--- config.mk ---
export PLATFORM = asap7
export DESIGN_NAME = mem_access_arbiter
export DESIGN_NICKNAME = d
export VERILOG_FILES = /design/src/rtl/mem_access_arbiter.sv
export SDC_FILE = /design/constraint.sdc
export NUM_CORES = 1
export LEC_CHECK = 0
export ABC_AREA = 1
export BUFFER_PORTS_ARGS = -buffer_cell BUFx2_ASAP7_75t_R
export CAP_MARGIN = 0
export CORE_MARGIN = 1.5
export CORE_UTILIZATION = 50
export CORNER = WC
export DETAILED_ROUTE_END_ITERATION = 7
export GPL_ROUTABILITY_DRIVEN = 1
export PLACE_DENSITY_LB_ADDON = 0.12
export SETUP_SLACK_MARGIN = 2.0
export SLEW_MARGIN = 15
export SYNTH_ARGS = -nofsm -noshare
export SYNTH_HDL_FRONTEND = slang
export SYNTH_SLANG_ARGS = --single-unit
--- constraint.sdc ---
# times in ps, capacitances in fF
create_clock -name clk -period 1040 [get_ports clk]
set_clock_uncertainty 15 [all_clocks]
set_input_delay 52 -clock clk [delete_from_list [all_inputs] [get_ports clk]]
set_output_delay 52 -clock clk [all_outputs]
set_load 5 [all_outputs]
--- src/rtl/mem_access_arbiter.sv ---
// Round-robin arbiter giving the CPU and the front panel shared access to a
// single-port synchronous RAM, with a zero-fill sequence after reset or on demand.
module mem_access_arbiter #(
  parameter int ADDR_W   = 15,
  parameter int DATA_W   = 16,
  parameter int DEPTH    = 1024,
  parameter int CLEAR_EN = 1
) (
  input  logic              clk,
  input  logic              rst_n,
  input  logic              init_start,
  input  logic              cpu_req,
  input  logic              cpu_we,
  input  logic [ADDR_W-1:0] cpu_addr,
  input  logic [DATA_W-1:0] cpu_wdata,
  output logic              cpu_ack,
  output logic              cpu_err,
  output logic [DATA_W-1:0] cpu_rdata,
  input  logic              pnl_req,
  input  logic              pnl_we,
  input  logic [ADDR_W-1:0] pnl_addr,
  input  logic [DATA_W-1:0] pnl_wdata,
  output logic              pnl_ack,
  output logic              pnl_err,
  output logic [DATA_W-1:0] pnl_rdata,
  output logic [ADDR_W-1:0] mem_addr,
  output logic              mem_we,
  output logic [DATA_W-1:0] mem_wdata,
  input  logic [DATA_W-1:0] mem_rdata,
  output logic              busy
);

  localparam logic [2:0] S_CLEAR  = 3'd0;
  localparam logic [2:0] S_IDLE   = 3'd1;
  localparam logic [2:0] S_ACCESS = 3'd2;
  localparam logic [2:0] S_RDWAIT = 3'd3;
  localparam logic [2:0] S_ACK    = 3'd4;

  localparam logic [2:0]        RESET_STATE = (CLEAR_EN != 0) ? S_CLEAR : S_IDLE;
  localparam logic [ADDR_W:0]   DEPTH_W     = (ADDR_W+1)'(DEPTH);
  localparam logic [ADDR_W-1:0] LAST_ADDR   = ADDR_W'(DEPTH - 1);

  logic [2:0]        state;
  logic              started;
  logic [ADDR_W-1:0] clr_ptr;
  logic              init_pending;
  logic              last_pnl;
  logic              owner_pnl;
  logic              req_we;
  logic [ADDR_W-1:0] req_addr;
  logic [DATA_W-1:0] req_wdata;
  logic [ADDR_W-1:0] addr_hold;
  logic [DATA_W-1:0] wdata_hold;

  logic              addr_ok;
  logic              grant_pnl;
  logic              any_req;

  assign addr_ok   = ({1'b0, req_addr} < DEPTH_W);
  assign any_req   = cpu_req | pnl_req;
  assign grant_pnl = (cpu_req & pnl_req) ? ~last_pnl : pnl_req;

  // started stays low for the first cycle after reset release so outputs are
  // all zero while rst_n is asserted, even though state already sits in CLEAR.
  assign busy    = started && (state != S_IDLE);
  assign cpu_ack = (state == S_ACK) && !owner_pnl;
  assign pnl_ack = (state == S_ACK) && owner_pnl;
  assign cpu_err = cpu_ack && !addr_ok;
  assign pnl_err = pnl_ack && !addr_ok;

  always_comb begin
    mem_we    = 1'b0;
    mem_addr  = addr_hold;
    mem_wdata = wdata_hold;
    if (started) begin
      case (state)
        S_CLEAR: begin
          mem_we    = 1'b1;
          mem_addr  = clr_ptr;
          mem_wdata = '0;
        end
        S_ACCESS: begin
          if (addr_ok) begin
            mem_addr = req_addr;
            if (req_we) begin
              mem_we    = 1'b1;
              mem_wdata = req_wdata;
            end
          end
        end
        default: ;
      endcase
    end
  end

  always_ff @(posedge clk or negedge rst_n) begin
    if (!rst_n) begin
      addr_hold  <= '0;
      wdata_hold <= '0;
    end else begin
      addr_hold  <= mem_addr;
      wdata_hold <= mem_wdata;
    end
  end

  always_ff @(posedge clk or negedge rst_n) begin
    if (!rst_n) begin
      state        <= RESET_STATE;
      started      <= 1'b0;
      clr_ptr      <= '0;
      init_pending <= 1'b0;
      last_pnl     <= 1'b1;
      owner_pnl    <= 1'b0;
      req_we       <= 1'b0;
      req_addr     <= '0;
      req_wdata    <= '0;
      cpu_rdata    <= '0;
      pnl_rdata    <= '0;
    end else if (!started) begin
      started <= 1'b1;
    end else begin
      // A clear request arriving mid-transaction is remembered and served next.
      if (init_start && (state == S_ACCESS || state == S_RDWAIT || state == S_ACK))
        init_pending <= 1'b1;
      case (state)
        S_CLEAR: begin
          if (init_start) begin
            clr_ptr <= '0;
          end else if (clr_ptr == LAST_ADDR) begin
            clr_ptr <= '0;
            state   <= S_IDLE;
          end else begin
            clr_ptr <= clr_ptr + 1'b1;
          end
        end
        S_IDLE: begin
          if (init_pending || init_start) begin
            init_pending <= 1'b0;
            clr_ptr      <= '0;
            state        <= S_CLEAR;
          end else if (any_req) begin
            owner_pnl <= grant_pnl;
            last_pnl  <= grant_pnl;
            req_we    <= grant_pnl ? pnl_we    : cpu_we;
            req_addr  <= grant_pnl ? pnl_addr  : cpu_addr;
            req_wdata <= grant_pnl ? pnl_wdata : cpu_wdata;
            state     <= S_ACCESS;
          end
        end
        S_ACCESS: begin
          state <= (req_we || !addr_ok) ? S_ACK : S_RDWAIT;
        end
        S_RDWAIT: begin
          if (owner_pnl) pnl_rdata <= mem_rdata;
          else           cpu_rdata <= mem_rdata;
          state <= S_ACK;
        end
        S_ACK: begin
          state <= S_IDLE;
        end
        default: begin
          state <= S_IDLE;
        end
      endcase
    end
  end

endmodule
==> results.md <==
* Status: finished clean
* RSZ-0062 raised after global routing: false
* Crit path depth at 8
* Synth warn at 1
* Setup bufs post-CTS at 0
* Worst R2R Setup Slack at 464 ps
* CP endpoint kind: output pin
* Initial Utilization at 51.5%
* Die area at 265 um^2
* Largest delay share family, worst path: buffers and inverters
* H-tree Lvls at 4
* Setup violations, final at 0
* Clock root cell: BUFx4
* DRC errors left at 0
* Setup TNS at 0 ps
* Hpwl dp at 1400 um
* Worst Setup Start Kind: register
* Antenna Violating Nets Remaining at 0
* TritonCTS buffer count at 17
* Area growth from synthesis to layout at 35.3%
* P_leak at 1270 nW
* CTS clk-pin slew, worst paths at 23 ps
* Via count at 6884
* Min-delay worst type: input pin to register
* Hold depth at 5
* Slew margin rel. at 32.0%
* Pin count of the biggest net entering global routing at 70
* Vias in the first global route at 6525
* Net count, final at 1100
* DP Worst Slack at 384 ps
* First-pass GRT wire length at 3170 um
* Buf/Inv on CP at 4
* Final worst slack at 272 ps
* Seq cells post-synth at 117
* Total grt overflow at 0
* Sequential area share after synthesis at 50.2%
* Crit-path max FO at 13
* Die width at 16.3 um
* Die Span Y at 16.3 um
* Routability cong. at 0.564
* Worst Path Class, Setup: register to output pin
* Initial DRC count at 182
* CTS Buffer Depth at 2
* CP startpoint: started
* Cell breakdown of the critical path: INVx2 -> AND3x1 -> AOI21x1 -> BUFx6f -> BUFx6f -> NOR2x1 -> OR3x1 -> BUFx2
* Worst-Margin Slew at 218 ps
* Cells on worst reg2reg path at 7
* Core footprint at 171 um^2
* Number of port buffers at 153
* Post-synthesis cell count at 627
* Largest stage delay, worst path at 148 ps
* GR Util All Layers at 9.20%
* PwrDens at 1880 nW/um^2
* CP arrival at 701 ps
* Final period utilization at 73.8%
* DRT Wirelength at 2020 um
* CTS tree: built
* Synthesized cell area at 88.3 um^2
* CP most frequent cell: BUFx6f
* Yosys cell types at 25
* Avg Cell Area, Syn at 0.141 um^2
* Fin. Hold Viols at 0
* Max Clk Rate at 1.30 GHz
* Row count at 48
* Post-DR vias/cell at 6.12
* Share of post-route cells with drive strength above 1 at 36.9%
* Fin. max-slew vios at 0
* Diodes inserted at 0
* Crit-path slowest cell: DFFASRHQNx1
* Critical Path RT at 973 ps
* Top Ports at 154
* Worst Hold Launch: mem_rdata[12]
* Final Hold Slack at 4.17 ps
* Fin crit period at 768 ps
* Clock latency on the worst-skew pair at 124 ps
* Worst VDD drop at 0.850 mV
* Reg2Reg Launch Point: state[0]
* Maxcap violations at 0
* Sink Count at 117
* Wire per inst at 1.80 um
* DRT Pass-1 Iters at 3
==> timing repair <==
item,CTS,global route
endpoints found under the setup margin,0,0
hold endpoints to repair,136,14
hold buffers,100,19
==> final cells by class <==
cell class	count	area [um^2]
Timing Repair Buffer	281	20.8
Clock buffer	19	3.62
Clock inverter	13	1.43
Tie cell	118	5.16
Sequential cell	117	44.4
Fill cell	897	51.9
Tap cell	96	2.80
Multi-Input combinational cell	387	37.2
Inverter	93	4.16
==> through the flow <==
stage | instances | utilization [%] | total power, W | cell area [um^2]
3_3_place_gp | 971 | 61.5 | 0.000109 | 105
2_1_floorplan | 744 | - | 0.0000996 | 93.4
6_report | 1124 | 69.7 | 0.000225 | 120
3_5_place_dp | 971 | 61.5 | 0.000110 | 105
4_1_cts | 1103 | 68.7 | 0.000225 | 118
5_1_grt | 1124 | 69.7 | 0.000232 | 120
==> metal layers <==
layer | vias up | routed length (um) | global-route usage [%]
M3 | 439 | 973 | 18.5
M6 | 0 | 0 | 0
M5 | 0 | 94 | 2.94
M4 | 93 | 243 | 4.39
M7 | - | 0 | 0
M1 | 2648 | - | -
M2 | 3704 | 707 | 19.3
==> state kept, by name, summed over array words and instances, names as in the netlist, 3 cells and up <==
name,cells
state,3
wdata_hold,16
req_wdata,16
clr_ptr,15
cpu_rdata,16
req_addr,15
pnl_rdata,16
addr_hold,15
==> Yosys cell counts <==
library cell,n,area (um^2)
BUFx4f,1,0.117
AND2x2,45,3.94
BUFx6f,4,0.583
AND3x1,22,1.92
AO21x1,105,9.19
OAI22x1,18,2.62
OAI21x1,6,0.700
NAND2x1,34,2.97
TIEHIx1,1,0.0437
INVx2,3,0.175
NAND3x1,3,0.481
AOI21x1,9,1.05
INVx1,89,3.89
AOI211x1,5,0.875
NOR3x1,7,1.12
NAND2x2,4,0.583
OR3x1,10,0.875
BUFx3,9,0.787
NOR2x1,106,9.27
DFFASRHQNx1,117,44.4
INVx4,1,0.0875
BUFx2,15,1.09
OA21x2,7,0.714
NOR2x2,3,0.437
OA22x2,3,0.437
==> worst paths after layout <==
path                                  to
hold reg to reg            addr_hold[12]
setup reg to reg              clr_ptr[0]
min in group asynchronous       last_pnl
hold / removal             pnl_rdata[12]
max in group asynchronous  pnl_rdata[15]
setup / recovery             mem_addr[8]
==> layout by cell type, fill, tap and decap left out, types with 7 or more instances in the layout <==
master and count:
NOR3x1 7, AOI21x1 9, DFFASRHQNx1 117, NAND2x1 34, BUFx2 276, OR3x1 10, TIEHIx1 118, OAI22x1 18
OA21x2 7, AO21x1 105, INVx1 89, AND3x1 22, NOR2x1 106, AND2x2 45, BUFx10 16
==> worst reg2reg max path, stage by stage, from the launching register on <==
cell and delay, ps:
DFFASRHQNx1 132, INVx2 49, AOI211x1 36, BUFx2 64, INVx1 68, AOI21x1 89, INVx2 43, AND3x1 45
==> where the power goes <==
| group | switching (W) | internal, W |
|---|---|---|
| registers | 0.00000133 | 0.0000771 |
| clock network | 0.0000480 | 0.0000617 |
| logic | 0.0000193 | 0.0000164 |
| total | 0.0000686 | 0.000155 |
==> kinds of logic (layout without fill, tap and decap cells) <==
logic type             Yosys count  after routing  synth area share (%)
other                            1            118                0.0495
and+or+nand+nor                234            234                  24.5
DFF                            117            117                  50.2
AOI/OAI and AO/OA              153            153                  17.6
buffers and inverters          122            406                  7.63
No activity file was read; power rests on OpenSTA's default activity.
